<file path="src/rtl/csa19_resolver_pkg.sv">
// csa19_resolver_pkg
// Shared constants and types for the carry-propagate resolver that sits
// behind the 19-bit half-adder carry-save stage.
//   - default WIDTH / CHUNK shared with the carry-save stage
//   - FSM state encoding
//   - helper to derive the number of chunk-add cycles
package csa19_resolver_pkg;

  localparam int CSA_WIDTH_DEF = 19;
  localparam int CSA_CHUNK_DEF = 4;

  typedef enum logic [1:0] {
    ST_IDLE = 2'd0,
    ST_ADD  = 2'd1,
    ST_DONE = 2'd2
  } state_t;

  // Number of CHUNK-bit add cycles needed to cover a WIDTH+1 bit result.
  function automatic int calc_nchunk(input int width, input int chunk);
    return (width + 1 + chunk - 1) / chunk;
  endfunction

endpackage

</file>
<file path="src/rtl/csa19_resolver_cpa_chunk.sv">
// cpa_chunk
// N-bit combinational ripple-carry adder used once per ADD cycle.
//   a, b : N-bit operands
//   cin  : carry in
//   s    : N-bit sum
//   cout : carry out
module cpa_chunk #(
  parameter int N = 4
) (
  input  logic [N-1:0] a,
  input  logic [N-1:0] b,
  input  logic         cin,
  output logic [N-1:0] s,
  output logic         cout
);

  // Bit-serial ripple through the chunk.
  always_comb begin
    logic c;
    c = cin;
    s = '0;
    for (int i = 0; i < N; i++) begin
      s[i] = a[i] ^ b[i] ^ c;
      c    = (a[i] & b[i]) | (a[i] & c) | (b[i] & c);
    end
    cout = c;
  end

endmodule

</file>
<file path="src/rtl/csa19_resolver.sv">
// csa19_resolver
// Resolves the (cout, sum) vectors of the carry-save stage into one binary
// value, CHUNK bits per cycle with a registered carry.
//   clk, reset           : clock, synchronous active-high reset
//   in_valid / in_ready  : operand handshake (accepted only in IDLE)
//   cout_in              : carry vector, bit i weighs 2^(i+1)
//   sum_in               : sum vector, bit i weighs 2^i
//   out_valid / out_ready: result handshake (held in DONE)
//   result               : (sum_in + (cout_in<<1)) mod 2^(WIDTH+1)
//   ovf                  : bit WIDTH+1 of the exact sum
//   busy                 : high in ADD or DONE
module csa19_resolver
  import csa19_resolver_pkg::*;
#(
  parameter int WIDTH = CSA_WIDTH_DEF,
  parameter int CHUNK = CSA_CHUNK_DEF
) (
  input  logic           clk,
  input  logic           reset,
  input  logic           in_valid,
  output logic           in_ready,
  input  logic [WIDTH-1:0] cout_in,
  input  logic [WIDTH-1:0] sum_in,
  output logic           out_valid,
  input  logic           out_ready,
  output logic [WIDTH:0] result,
  output logic           ovf,
  output logic           busy
);

  localparam int NCHUNK = calc_nchunk(WIDTH, CHUNK);
  localparam int PW     = NCHUNK * CHUNK;
  localparam int CNT_W  = (NCHUNK > 1) ? $clog2(NCHUNK) : 1;
  localparam logic [CNT_W-1:0] CNT_LAST = CNT_W'(NCHUNK - 1);

  state_t          state_q, state_d;
  logic [PW-1:0]   a_q, a_d;
  logic [PW-1:0]   b_q, b_d;
  logic [PW-1:0]   res_q, res_d;
  logic [CNT_W-1:0] cnt_q, cnt_d;
  logic            carry_q, carry_d;
  logic            ovf_q, ovf_d;
  logic            in_ready_q, in_ready_d;
  logic            out_valid_q, out_valid_d;
  logic            busy_q, busy_d;

  logic [CHUNK-1:0] chunk_sum_s;
  logic             chunk_cout_s;
  logic [PW-1:0]    res_shift_s;
  logic             pad_bit_s;

  cpa_chunk #(.N(CHUNK)) u_cpa_chunk (
    .a    (a_q[CHUNK-1:0]),
    .b    (b_q[CHUNK-1:0]),
    .cin  (carry_q),
    .s    (chunk_sum_s),
    .cout (chunk_cout_s)
  );

  // New chunk enters at the top; after NCHUNK shifts the result is LSB-aligned.
  assign res_shift_s = {chunk_sum_s, res_q[PW-1:CHUNK]};

  // With padding the overflow lands in bit WIDTH+1 rather than the final carry.
  if (PW > WIDTH + 1) begin : g_pad
    assign pad_bit_s = res_shift_s[WIDTH+1];
  end else begin : g_nopad
    assign pad_bit_s = 1'b0;
  end

  // Next-state and datapath control for the IDLE/ADD/DONE sequencer.
  always_comb begin
    state_d     = state_q;
    a_d         = a_q;
    b_d         = b_q;
    res_d       = res_q;
    cnt_d       = cnt_q;
    carry_d     = carry_q;
    ovf_d       = ovf_q;
    case (state_q)
      ST_IDLE: begin
        if (in_valid) begin
          a_d     = PW'({1'b0, sum_in});
          b_d     = PW'({cout_in, 1'b0});
          res_d   = '0;
          cnt_d   = '0;
          carry_d = 1'b0;
          ovf_d   = 1'b0;
          state_d = ST_ADD;
        end else begin
          state_d = ST_IDLE;
        end
      end
      ST_ADD: begin
        a_d     = a_q >> CHUNK;
        b_d     = b_q >> CHUNK;
        res_d   = res_shift_s;
        carry_d = chunk_cout_s;
        if (cnt_q == CNT_LAST) begin
          ovf_d   = chunk_cout_s | pad_bit_s;
          state_d = ST_DONE;
        end else begin
          cnt_d   = cnt_q + CNT_W'(1);
          state_d = ST_ADD;
        end
      end
      ST_DONE: begin
        if (out_ready) begin
          state_d = ST_IDLE;
        end else begin
          state_d = ST_DONE;
        end
      end
      default: begin
        state_d = ST_IDLE;
      end
    endcase
    in_ready_d  = (state_d == ST_IDLE);
    out_valid_d = (state_d == ST_DONE);
    busy_d      = (state_d == ST_ADD) || (state_d == ST_DONE);
  end

  // State, datapath and registered handshake outputs.
  always_ff @(posedge clk) begin
    if (reset) begin
      state_q     <= ST_IDLE;
      a_q         <= '0;
      b_q         <= '0;
      res_q       <= '0;
      cnt_q       <= '0;
      carry_q     <= 1'b0;
      ovf_q       <= 1'b0;
      in_ready_q  <= 1'b1;
      out_valid_q <= 1'b0;
      busy_q      <= 1'b0;
    end else begin
      state_q     <= state_d;
      a_q         <= a_d;
      b_q         <= b_d;
      res_q       <= res_d;
      cnt_q       <= cnt_d;
      carry_q     <= carry_d;
      ovf_q       <= ovf_d;
      in_ready_q  <= in_ready_d;
      out_valid_q <= out_valid_d;
      busy_q      <= busy_d;
    end
  end

  assign in_ready  = in_ready_q;
  assign out_valid = out_valid_q;
  assign busy      = busy_q;
  assign result    = res_q[WIDTH:0];
  assign ovf       = ovf_q;

endmodule

</file>
<file path="config.mk">
export PLATFORM = asap7
export DESIGN_NAME = csa19_resolver
export DESIGN_NICKNAME = d
export VERILOG_FILES = /design/src/rtl/csa19_resolver_pkg.sv /design/src/rtl/csa19_resolver_cpa_chunk.sv /design/src/rtl/csa19_resolver.sv
export SDC_FILE = /design/constraint.sdc
export NUM_CORES = 1
export LEC_CHECK = 0
export CAP_MARGIN = 10
export CORE_UTILIZATION = 35
export CORNER = BC
export CTS_CLUSTER_SIZE = 10
export DETAILED_ROUTE_END_ITERATION = 7
export DONT_BUFFER_PORTS = 1
export SLEW_MARGIN = 20
export SYNTH_ARGS = -nofsm -noshare
export SYNTH_HDL_FRONTEND = slang
export SYNTH_SLANG_ARGS = --single-unit
</file>
<file path="constraint.sdc">
# times in ps, capacitances in fF
create_clock -name clk -period 250 [get_ports clk]
set_input_delay 50 -clock clk [delete_from_list [all_inputs] [get_ports clk]]
set_output_delay 50 -clock clk [all_outputs]
set_load 0.5 [all_outputs]
</file>
Word level (Yosys, flattened, before mapping)
Cells that the tools add are included.
{ "classes": {"mux": 17, "add_sub_neg": 1, "reduce_logical": 7, "bitwise_logic": 28, "eq_ne": 8} }
{ "ops": {"columns": ["op", "n"], "rows": [
  ["$pmux 20 s2", 3],
  ["$mux 20", 3],
  ["$and 1x1->1", 12],
  ["$or 1x1->1", 8],
  ["$xor 1x1->1", 8],
  ["$mux 3", 2],
  ["$ne 2x2->1 const B", 3],
  ["$pmux 2 s3", 1],
  ["$pmux 3 s2", 1],
  ["$reduce_and 3->1", 2],
  ["$eq 2x1->1 const B", 2],
  ["$eq 2x2->1 const B", 2],
  ["$logic_not 2->1", 2],
  ["$mux 2", 2],
  ["$pmux 1 s2", 2],
  ["$add 3x1->3 const B", 1],
  ["$eq 3x3->1 const B", 1],
  ["$mux 1", 3],
  ["$reduce_and 2->1", 1],
  ["$reduce_bool 2->1", 1],
  ["$logic_or 1x1->1", 1]
]} }
{ "totals": {"out_inout_bits": 24, "register_bits": 70, "in_bits": 42, "elab_cells": 71} }

Depth between registers and ports, before layout
Gate-level depths: netlist (run 1).
{ "depth": {"ltp_word": 14, "ltp_mapped": 9, "ltp_nobuf": 9} }

By module
Synthesis (run 1) repeated with hierarchy kept, for this count alone.
{ "hier_totals": {"cells_unflattened": 326, "hier_area_um2": 46.014} }
{ "by_module_without_submodules": {"columns": ["module", "area_per_inst_um2", "seq_area_each_um2", "instances", "cells_per_inst"], "rows": [
  ["csa19_resolver", 44.615, 19.829, 1, 314],
  ["cpa_chunk", 1.400, 0.000, 1, 12]
]} }

Least setup slack after synthesis (run 1)
No wires, ideal clock.
{ "synth_path": {"path_kind": "reg2reg", "start": "register b_q[0]", "end": "register ovf_q, in the netlist ovf", "setup_time_ps": 14.1, "path_buffers": 0, "required_time_ps": 235.9, "path_stages_with_launch": 10, "path_slack_ps": 51.4, "arrival_ps": 184.5, "synth_period_minus_slack_ps": 198.6, "path_cell_list": "DFFHQNx1 > INVx1 > FAx1 > INVx1 > FAx1 > FAx1 > INVx1 > MAJx2 > OR3x1 > AOI21x1"} }
{ "synth_via": {"elab_chain_cells": 14, "word_cells_on_any_way": 18, "cone_classes": "mux (2); bitwise (16)"} }
{ "synth_lines": {"columns": ["item", "line", "rtl"], "rows": [
  ["start: declaration", "csa19_resolver.sv:38", "logic [PW-1:0] b_q, b_d;"],
  ["start signal: assignment", "csa19_resolver.sv:127", "b_q <= '0;"],
  ["start signal: assignment", "csa19_resolver.sv:138", "b_q <= b_d;"],
  ["$and 1x1->1", "csa19_resolver_cpa_chunk.sv:24", "c = (a[i] & b[i]) | (a[i] & c) | (b[i] & c);"],
  ["$or 1x1->1", "csa19_resolver_cpa_chunk.sv:24", null],
  ["$or 1x1->1 *", "csa19_resolver_cpa_chunk.sv:24", null],
  ["$and 1x1->1", "csa19_resolver_cpa_chunk.sv:24", null],
  ["$or 1x1->1", "csa19_resolver_cpa_chunk.sv:24", null],
  ["$or 1x1->1 *", "csa19_resolver_cpa_chunk.sv:24", null],
  ["$and 1x1->1", "csa19_resolver_cpa_chunk.sv:24", null],
  ["$or 1x1->1", "csa19_resolver_cpa_chunk.sv:24", null],
  ["$or 1x1->1 *", "csa19_resolver_cpa_chunk.sv:24", null],
  ["$and 1x1->1", "csa19_resolver_cpa_chunk.sv:24", null],
  ["$or 1x1->1", "csa19_resolver_cpa_chunk.sv:24", null],
  ["$or 1x1->1 *", "csa19_resolver_cpa_chunk.sv:24", null],
  ["$mux 1 *", "csa19_resolver.sv:98", "if (cnt_q == CNT_LAST) begin"],
  ["$pmux 1 s2 *", "csa19_resolver.sv:79", "case (state_q)"],
  ["end signal: assignment", "csa19_resolver.sv:142", "ovf_q <= ovf_d;"],
  ["end: declaration", "csa19_resolver.sv:42", "logic ovf_q, ovf_d;"]
]} }
Every way passes the cells marked *; elsewhere a longest branch is shown, timed or not. The select of a mux whose other input is x is not followed.
A chain may end at the register's enable or synchronous reset.

Worst setup path after layout (run 1)
{ "layout_path": {"start": "register state_q[0]", "end": "register a_q[5]"} }
{ "layout_via": {"elab_chain_cells": 3, "word_cells_on_any_way": 6, "cone_classes": "eq/ne (2); mux (1); reduce/logical (3)"} }
{ "layout_lines": {"columns": ["item", "line", "rtl"], "rows": [
  ["start: declaration", "csa19_resolver.sv:36", "state_t state_q, state_d;"],
  ["start signal: assignment", "csa19_resolver.sv:136", "state_q <= state_d;"],
  ["$eq 2x1->1 or $logic_not 2->1 (tied branches)", "csa19_resolver.sv:79", null],
  ["$reduce_bool 2->1 (no source line) or $ne 2x2->1 (tied branches)", null, null],
  ["$reduce_and 2->1 (no source line)", null, null],
  ["end signal: assignment", "csa19_resolver.sv:126", "a_q <= '0;"],
  ["end signal: assignment", "csa19_resolver.sv:137", "a_q <= a_d;"],
  ["end: declaration", "csa19_resolver.sv:37", "logic [PW-1:0] a_q, a_d;"]
]} }
Parallel ways exist; a longest one is shown, timed or not.

==> impl_metrics.prom, run 1 <==
# TYPE chip_impl_metric gauge
chip_impl_metric{name="detail_route.wl_per_cell",unit="um"} 2.284
chip_impl_metric{name="floorplan.die.height",unit="um"} 13.55
chip_impl_metric{name="totalWireLength",unit="um"} 932
chip_impl_metric{name="yosysUniqueCellTypes",unit=""} 26
chip_impl_metric{name="final_min_period_over_clock_period",unit=""} 0.8376
chip_impl_metric{name="dieArea",unit="um2"} 183.6
chip_impl_metric{name="first_iter_violations",unit=""} 78
chip_impl_info{name="critPathSlowestCell",value="AO21x2_ASAP7_75t_R"} 1
chip_impl_metric{name="post-route-min-period",unit="ps"} 209.4
chip_impl_metric{name="ff2ff_setup_slack",unit="ps"} 41
chip_impl_metric{name="synthesis.instances",unit=""} 328
chip_impl_metric{name="min_delay_path_depth",unit=""} 1
chip_impl_metric{name="dp_hpwl",unit="um"} 656.7
chip_impl_metric{name="placementRows",unit=""} 42
chip_impl_metric{name="floorplan.core_area",unit="um2"} 130.4
chip_impl_metric{name="io_buffers",unit=""} 0
chip_impl_metric{name="detailed_routing_iteration_count_for_the_pre_antenna_repair_pass",unit=""} 4
chip_impl_metric{name="drt_via_density",unit=""} 7.230
chip_impl_info{name="setup.worst_path.class",value="flip-flop to flip-flop"} 1
chip_impl_metric{name="pwr_density_cell",unit="nW/um2"} 19910
chip_impl_metric{name="initial_core_util",unit=""} 0.3579
chip_impl_metric{name="clk_path_buf_depth",unit=""} 2
chip_impl_metric{name="power.total",unit="mW"} 1.000
chip_impl_metric{name="final_core_density",unit=""} 0.3852
chip_impl_metric{name="finalNetCount",unit=""} 364
chip_impl_metric{name="slew-limit-headroom",unit=""} 0.7276
chip_impl_metric{name="worst_pin_slew",unit="ps"} 87.18
chip_impl_metric{name="synthArstFlopShare",unit=""} 0
chip_impl_info{name="synth_area_leader_cell",value="DFFHQNx1_ASAP7_75t_R"} 1
chip_impl_info{name="critical_path.startpoint_type",value="flip-flop"} 1
chip_impl_metric{name="postSynthAreaPerCell",unit="um2"} 0.1423
chip_impl_metric{name="slew_violations",unit=""} 0
chip_impl_metric{name="yosysWarningCount",unit=""} 1
chip_impl_info{name="yosys-top-cells-area",value="DFFHQNx1_ASAP7_75t_R, AOI211x1_ASAP7_75t_R, OA211x2_ASAP7_75t_R, OAI21x1_ASAP7_75t_R, AND2x2_ASAP7_75t_R"} 1
chip_impl_info{name="run_status",value="finished clean"} 1
chip_impl_metric{name="vias_in_the_first_global_route",unit=""} 2702
chip_impl_metric{name="pin_count_of_the_biggest_net_entering_global_routing",unit=""} 36
chip_impl_info{name="yosys.cell_count.top_type",value="DFFHQNx1_ASAP7_75t_R"} 1
chip_impl_metric{name="number_of_h_tree_levels",unit=""} 3
chip_impl_metric{name="yosys_register_bits",unit=""} 68
chip_impl_info{name="grt_setup_unrepaired",value="false"} 1
chip_impl_metric{name="maximum_frequency_from_static_timing_analysis",unit="MHz"} 4775
chip_impl_info{name="hold_path_end",value="a_q[7]$_SDFFE_PP0P_"} 1
chip_impl_metric{name="cp_max_fo",unit=""} 35
chip_impl_metric{name="post_route_cells_drive_above_1_share",unit=""} 0.3148
chip_impl_metric{name="area_share_of_the_largest_cell_type_after_synthesis",unit=""} 0.4247
chip_impl_info{name="reg2reg_from",value="state_q[0]$_SDFF_PP0_"} 1
chip_impl_metric{name="yosysSeqAreaShare",unit=""} 0.4247
chip_impl_info{name="tritoncts",value="built"} 1
chip_impl_info{name="worst_hold_startpoint",value="reset"} 1
chip_impl_metric{name="place_inst",unit=""} 390
chip_impl_metric{name="grt.total_usage",unit=""} 0.06550
chip_impl_info{name="crit_start",value="state_q[0]$_SDFF_PP0_"} 1
chip_impl_metric{name="grt_pass1_wl",unit="um"} 1451
chip_impl_info{name="ys_dominant_reg_cell",value="DFFHQNx1_ASAP7_75t_R"} 1
chip_impl_metric{name="cts-buffers-inserted",unit=""} 9
chip_impl_metric{name="timing.critical_path.arrival",unit="ps"} 243
chip_impl_info{name="critical_path_end_type",value="flip-flop"} 1
chip_impl_metric{name="post_route_setup_tns",unit="ps"} 0
chip_impl_metric{name="ir_drop",unit="mV"} 4.516
chip_impl_metric{name="clkSinkCount",unit=""} 68
chip_impl_metric{name="max_stage_delay",unit="ps"} 58
chip_impl_metric{name="power_leakage",unit="nW"} 26.62
chip_impl_metric{name="overflow",unit=""} 0
chip_impl_metric{name="cp_required",unit="ps"} 284
chip_impl_metric{name="clock_latency_on_the_worst_skew_pair",unit="ps"} 47
chip_impl_metric{name="drt_drc_violations_left",unit=""} 0
chip_impl_metric{name="vias",unit=""} 2950
chip_impl_metric{name="r2r.worst_path.cells",unit=""} 4
chip_impl_metric{name="finalHoldViolCount",unit=""} 0
chip_impl_metric{name="ioPinCount",unit=""} 66
chip_impl_metric{name="synthesis.nets",unit=""} 373
chip_impl_metric{name="finalNonFillerCells",unit=""} 408
chip_impl_metric{name="setup_viol",unit=""} 0
chip_impl_metric{name="syn2layout_area_growth",unit="%"} 7.621
chip_impl_metric{name="gp_congestion",unit=""} 0.5126
chip_impl_metric{name="ant_cells",unit=""} 0
chip_impl_metric{name="finClkSkew",unit="ps"} 3.037
chip_impl_metric{name="multiInputGateArea",unit="um2"} 22.47
chip_impl_metric{name="antenna_violating_nets_post_route",unit=""} 0
chip_impl_info{name="crit-reg2reg-capture",value="a_q[5]$_SDFFE_PP0P_"} 1
chip_impl_metric{name="die_w",unit="um"} 13.55
chip_impl_metric{name="fillerInstances",unit=""} 596
chip_impl_metric{name="number_of_max_cap_violations",unit=""} 0
chip_impl_metric{name="mappedNetlistArea",unit="um2"} 46.69
chip_impl_metric{name="clkSlewWorstSetupHoldPaths",unit="ps"} 17
chip_impl_info{name="synth.cells.most_frequent",value="DFFHQNx1_ASAP7_75t_R, INVx1_ASAP7_75t_R, AND2x2_ASAP7_75t_R"} 1
chip_impl_metric{name="ff_latch_area",unit="um2"} 19.83
chip_impl_info{name="path_cells",value="INVx1 > AO21x2 > OA211x2 > AOI211x1"} 1
chip_impl_info{name="cts.root.buffer_cell",value="BUFx4_ASAP7_75t_R"} 1
chip_impl_info{name="min-delay-path-class",value="input port to flip-flop"} 1
-- where the power goes --
part / switching, mW / leakage [nW] / internal, mW
Combinational: 0.0732 / 13.5 / 0.0657
Sequential: 0.0193 / 11.0 / 0.446
Clock: 0.149 / 2.09 / 0.248
Total: 0.241 / 26.6 / 0.759
-- worst max path at each step --
stage	to	slack [ps]	cells past startpoint
finish	a_q[5]$_SDFFE_PP0P_	41	4
global route	a_q[1]$_SDFFE_PP0P_	34	4
CTS	a_q[5]$_SDFFE_PP0P_	44	4
detailed placement	ovf$_SDFFE_PP0P_	44	9
global placement	ovf$_SDFFE_PP0P_	47	9
floorplan	ovf$_SDFFE_PP0P_	51	9
-- per-layer routing --
| metal | vias up | wire [um] | global-route usage | share of wire |
|---|---|---|---|---|
| M1 | 1142 | - | - | - |
| M2 | 1583 | 341 | 0.1404 | 0.37 |
| M3 | 174 | 417 | 0.1134 | 0.45 |
| M4 | 51 | 110 | 0.03665 | 0.12 |
| M5 | 0 | 62 | 0.03555 | 0.067 |
| M6 | 0 | 0 | 0 | 0 |
| M7 | - | 0 | 0 | 0 |
-- through the flow --
step | hold slack [ps] | area (um2) | setup slack, ps
floorplan | 38.22 | 46.69 | 51.44
global placement | 39.46 | 47.69 | 47.15
detailed placement | 39.21 | 47.69 | 43.50
CTS | 0.3085 | 50.24 | 43.67
global route | 0.9802 | 50.24 | 34.33
finish | 3.514 | 50.24 | 40.59
-- cells by family (layout without fill, tap and decap cells) --
| logic type | count (synthesis) | in the layout | synth area share |
|---|---|---|---|
| buffers and inverters | 76 | 72 | 0.09400 |
| adders and majority gates | 4 | 4 | 0.01593 |
| and+or+nand+nor | 45 | 45 | 0.08495 |
| xor gates and xnor gates | 2 | 2 | 0.006871 |
| DFF | 68 | 68 | 0.4247 |
| AOI/OAI and AO/OA | 133 | 133 | 0.3735 |
-- state kept, by name (all words and copies together) (netlist names) --
signal	count
cnt_q	3
in_ready	1
out_valid	1
state_q	1
busy	1
carry_q	1
result	20
a_q	19
ovf	1
b_q	20
-- critical path, delay by kind of cell, from the launching register on --
kind / cells / cell delay (ps)
AOI/OAI and AO/OA: 3 / 114
DFF: 1 / 46
buffers and inverters: 1 / 32
-- layout make-up --
| cell class | count | area share |
|---|---|---|
| sequential | 68 | 0.3947 |
| inverter | 45 | 0.03947 |
| tap | 84 | 0.04875 |
| multi-input combinational | 184 | 0.4472 |
| clock buffer | 16 | 0.04788 |
| timing repair buffer | 11 | 0.02205 |
-- cells in the final DEF (no fill, tap or decap), drive strengths merged, types with 2 or more instances in the layout --
| cell | instances |
|---|---|
| AND2 | 33 |
| AND3 | 4 |
| AO22 | 8 |
| AO32 | 18 |
| AOI21 | 4 |
| AOI211 | 30 |
| BUF | 27 |
| DFFHQN | 68 |
| FA | 3 |
| INV | 45 |
| OA21 | 5 |
| OA211 | 31 |
| OAI21 | 31 |
| OAI22 | 4 |
| OR3 | 5 |
| XNOR2 | 2 |
-- timing repair --
action,4_1_cts,5_1_grt
setup buffers,0,0
gates resized for setup,0,0
hold buffers,2,0
endpoints found under the hold margin,1,0
Note: power is estimated with default switching activity, not from simulation.
==> inputs of run 2 (changes only) <==
- clock period: 250 -> 190 ps (I/O delays scaled with it)
==> impl_metrics.prom, run 2 (synthesized netlist as in run 1, its figures left out) <==
# TYPE chip_impl_metric gauge
chip_impl_metric{name="wl_m2",unit="um"} 365
chip_impl_metric{name="finClkSkew",unit="ps"} 2.733
chip_impl_metric{name="grt_pass1_wl",unit="um"} 1468
chip_impl_metric{name="ioPinCount",unit=""} 66
chip_impl_metric{name="antenna_violating_nets_post_route",unit=""} 0
chip_impl_metric{name="layout.cell_area.non_filler",unit="um2"} 52.44
chip_impl_metric{name="slew_violations",unit=""} 0
chip_impl_metric{name="drt_via_density",unit=""} 6.824
chip_impl_metric{name="vias",unit=""} 2982
chip_impl_metric{name="timing.final.ws_setup",unit="ps"} -5.668
chip_impl_metric{name="syn2layout_area_growth",unit="%"} 12.34
chip_impl_metric{name="final_min_period_over_clock_period",unit=""} 1.030
chip_impl_metric{name="timing.critical_path.arrival",unit="ps"} 232
chip_impl_metric{name="detailed_routing_iteration_count_for_the_pre_antenna_repair_pass",unit=""} 3
chip_impl_metric{name="clk_path_buf_depth",unit=""} 2
chip_impl_info{name="tritoncts",value="built"} 1
chip_impl_metric{name="slew-limit-headroom",unit=""} 0.8037
chip_impl_metric{name="combPwrFrac",unit=""} 0.161
chip_impl_metric{name="net-switching-power",unit="mW"} 0.3228
chip_impl_metric{name="die_w",unit="um"} 13.55
chip_impl_info{name="min-delay-path-class",value="input port to flip-flop"} 1
chip_impl_metric{name="cp_required",unit="ps"} 226
chip_impl_metric{name="finalNetCount",unit=""} 394
chip_impl_metric{name="ir_drop",unit="mV"} 4.595
chip_impl_metric{name="clkSlewWorstSetupHoldPaths",unit="ps"} 17
chip_impl_metric{name="min_delay_path_depth",unit=""} 1
chip_impl_info{name="setup.worst_path.class",value="flip-flop to flip-flop"} 1
chip_impl_metric{name="final_core_density",unit=""} 0.4021
chip_impl_metric{name="r2r.worst_path.cells",unit=""} 9
chip_impl_metric{name="maximum_frequency_from_static_timing_analysis",unit="MHz"} 5111
chip_impl_info{name="critical_path_end_type",value="flip-flop"} 1
chip_impl_info{name="failed_checks",value="hold timing, setup timing"} 1
chip_impl_metric{name="detail_route.wl_per_cell",unit="um"} 2.165
chip_impl_info{name="layout.cells.most_common_list",value="DFFHQNx1_ASAP7_75t_R, INVx1_ASAP7_75t_R, AND2x2_ASAP7_75t_R"} 1
chip_impl_metric{name="p_sw_frac",unit=""} 0.2511
chip_impl_metric{name="pwr-share-clk",unit=""} 0.363
chip_impl_metric{name="holdBufCountCts",unit=""} 19
chip_impl_metric{name="totalWireLength",unit="um"} 946
chip_impl_metric{name="cellInternalPower",unit="mW"} 0.9626
chip_impl_metric{name="cts-buffers-inserted",unit=""} 9
chip_impl_metric{name="floorplan.die.height",unit="um"} 13.55
chip_impl_metric{name="pin_count_of_the_biggest_net_entering_global_routing",unit=""} 36
chip_impl_metric{name="power_leakage",unit="nW"} 28.65
chip_impl_info{name="layout.cells.most_common",value="DFFHQNx1_ASAP7_75t_R"} 1
chip_impl_metric{name="overflow",unit=""} 0
chip_impl_metric{name="number_of_h_tree_levels",unit=""} 3
chip_impl_metric{name="placementRows",unit=""} 42
chip_impl_metric{name="post_route_cells_drive_above_1_share",unit=""} 0.3796
chip_impl_metric{name="post_place_cell_area",unit="um2"} 48.95
chip_impl_metric{name="dieArea",unit="um2"} 183.6
chip_impl_metric{name="worst_pin_slew",unit="ps"} 62.81
chip_impl_metric{name="post-cts-setup-buffer-count",unit=""} 0
chip_impl_metric{name="gp_congestion",unit=""} 0.5248
chip_impl_info{name="critical_path.startpoint_type",value="flip-flop"} 1
chip_impl_info{name="cts.root.buffer_cell",value="BUFx4_ASAP7_75t_R"} 1
chip_impl_metric{name="clock_latency_on_the_worst_skew_pair",unit="ps"} 46
chip_impl_metric{name="initial_core_util",unit=""} 0.3579
chip_impl_metric{name="timing.hold.ws",unit="ps"} -6.955
chip_impl_metric{name="post_route_setup_tns",unit="ps"} -5.668
chip_impl_metric{name="drt_drc_violations_left",unit=""} 0
chip_impl_metric{name="m4_wl",unit="um"} 99
chip_impl_metric{name="ant_cells",unit=""} 0
chip_impl_metric{name="dr_wl_m3",unit="um"} 416
chip_impl_metric{name="post-route-min-period",unit="ps"} 195.7
chip_impl_metric{name="fillerInstances",unit=""} 627
chip_impl_metric{name="number_of_max_cap_violations",unit=""} 0
chip_impl_metric{name="finalHoldViolCount",unit=""} 15
chip_impl_metric{name="floorplan.core_area",unit="um2"} 130.4
chip_impl_metric{name="setup_viol",unit=""} 1
chip_impl_metric{name="clkSinkCount",unit=""} 68
chip_impl_metric{name="share_seq_of_total_power",unit=""} 0.476
chip_impl_metric{name="io_buffers",unit=""} 0
chip_impl_metric{name="cp_max_fo",unit=""} 2
chip_impl_metric{name="vias_in_the_first_global_route",unit=""} 2868
chip_impl_metric{name="power.total",unit="mW"} 1.285
chip_impl_metric{name="first_iter_violations",unit=""} 80
chip_impl_metric{name="grt.total_usage",unit=""} 0.06614
chip_impl_info{name="grt_setup_unrepaired",value="true"} 1
chip_impl_info{name="run_status",value="finished with violations"} 1
chip_impl_metric{name="dp_hpwl",unit="um"} 677.2
chip_impl_metric{name="pwr_density_cell",unit="nW/um2"} 24510
[run 2: cell count changes in the layout (fill, tap and decap cells not counted), sizes merged]
cell and change:
BUF +28, INV +1
[run 2: power groups by stage]
stage	Clock [mW]	Sequential [mW]	Combinational, mW
CTS	0.470	0.612	0.208
global route	0.488	0.613	0.219
global placement	0	0.630	0.193
floorplan	0	0.626	0.179
finish	0.466	0.612	0.207
detailed placement	0	0.630	0.193
[run 2: per-stage QoR]
step / instances / worst slack (ps)
4_1_cts: 437 / -8.765
6_report: 437 / -5.668
3_5_place_dp: 403 / -9.414
2_1_floorplan: 328 / -8.564
5_1_grt: 437 / -15.70
3_3_place_gp: 403 / -7.504
[run 2: timing repair]
item                                    in CTS  in global routing
endpoints found under the hold margin       35                 15
gates resized for setup                      2                  1
cloned                                       0                  0
pin swaps                                    5                  2
endpoints found under the setup margin       3                 27
[run 2: path summary, 6_finish.rpt]
check,to,start,slack [ps]
min,ovf$_SDFFE_PP0P_,reset,-7
min reg2reg,b_q[10]$_SDFFE_PP0P_,b_q[10]$_SDFFE_PP0P_,40
max,ovf$_SDFFE_PP0P_,a_q[0]$_SDFFE_PP0P_,-6
max reg2reg,ovf$_SDFFE_PP0P_,a_q[0]$_SDFFE_PP0P_,-6
[run 2: metal layers]
metal,vias to the layer above,share of wire,GRT usage
M3,141,0.44,0.1144
M1,1201,-,-
M6,0,0,0
M4,55,0.10,0.03246
M5,0,0.068,0.03970
M7,-,0,0
M2,1585,0.39,0.1428
[run 2: worst max-delay path, stage by stage, from the launching register on]
cell	delay, ps
DFFHQNx1_ASAP7_75t_R	42
INVx2_ASAP7_75t_R	10
FAx1_ASAP7_75t_R	15
INVx1_ASAP7_75t_R	12
FAx1_ASAP7_75t_R	18
FAx1_ASAP7_75t_R	24
INVx1_ASAP7_75t_R	11
MAJx2_ASAP7_75t_R	22
OR3x1_ASAP7_75t_R	22
AOI21x1_ASAP7_75t_R	9
[run 2: final cells by class]
cell class,instances,area [um2],share of cell area
Tap cell,84,2.449,0.04671
Clock buffer,14,1.968,0.03753
Inverter,45,2.027,0.03864
Timing Repair Buffer,41,3.601,0.06867
Sequential cell,68,19.83,0.3781
Clock inverter,1,0.1021,0.001946
Multi-Input combinational cell,184,22.47,0.4284
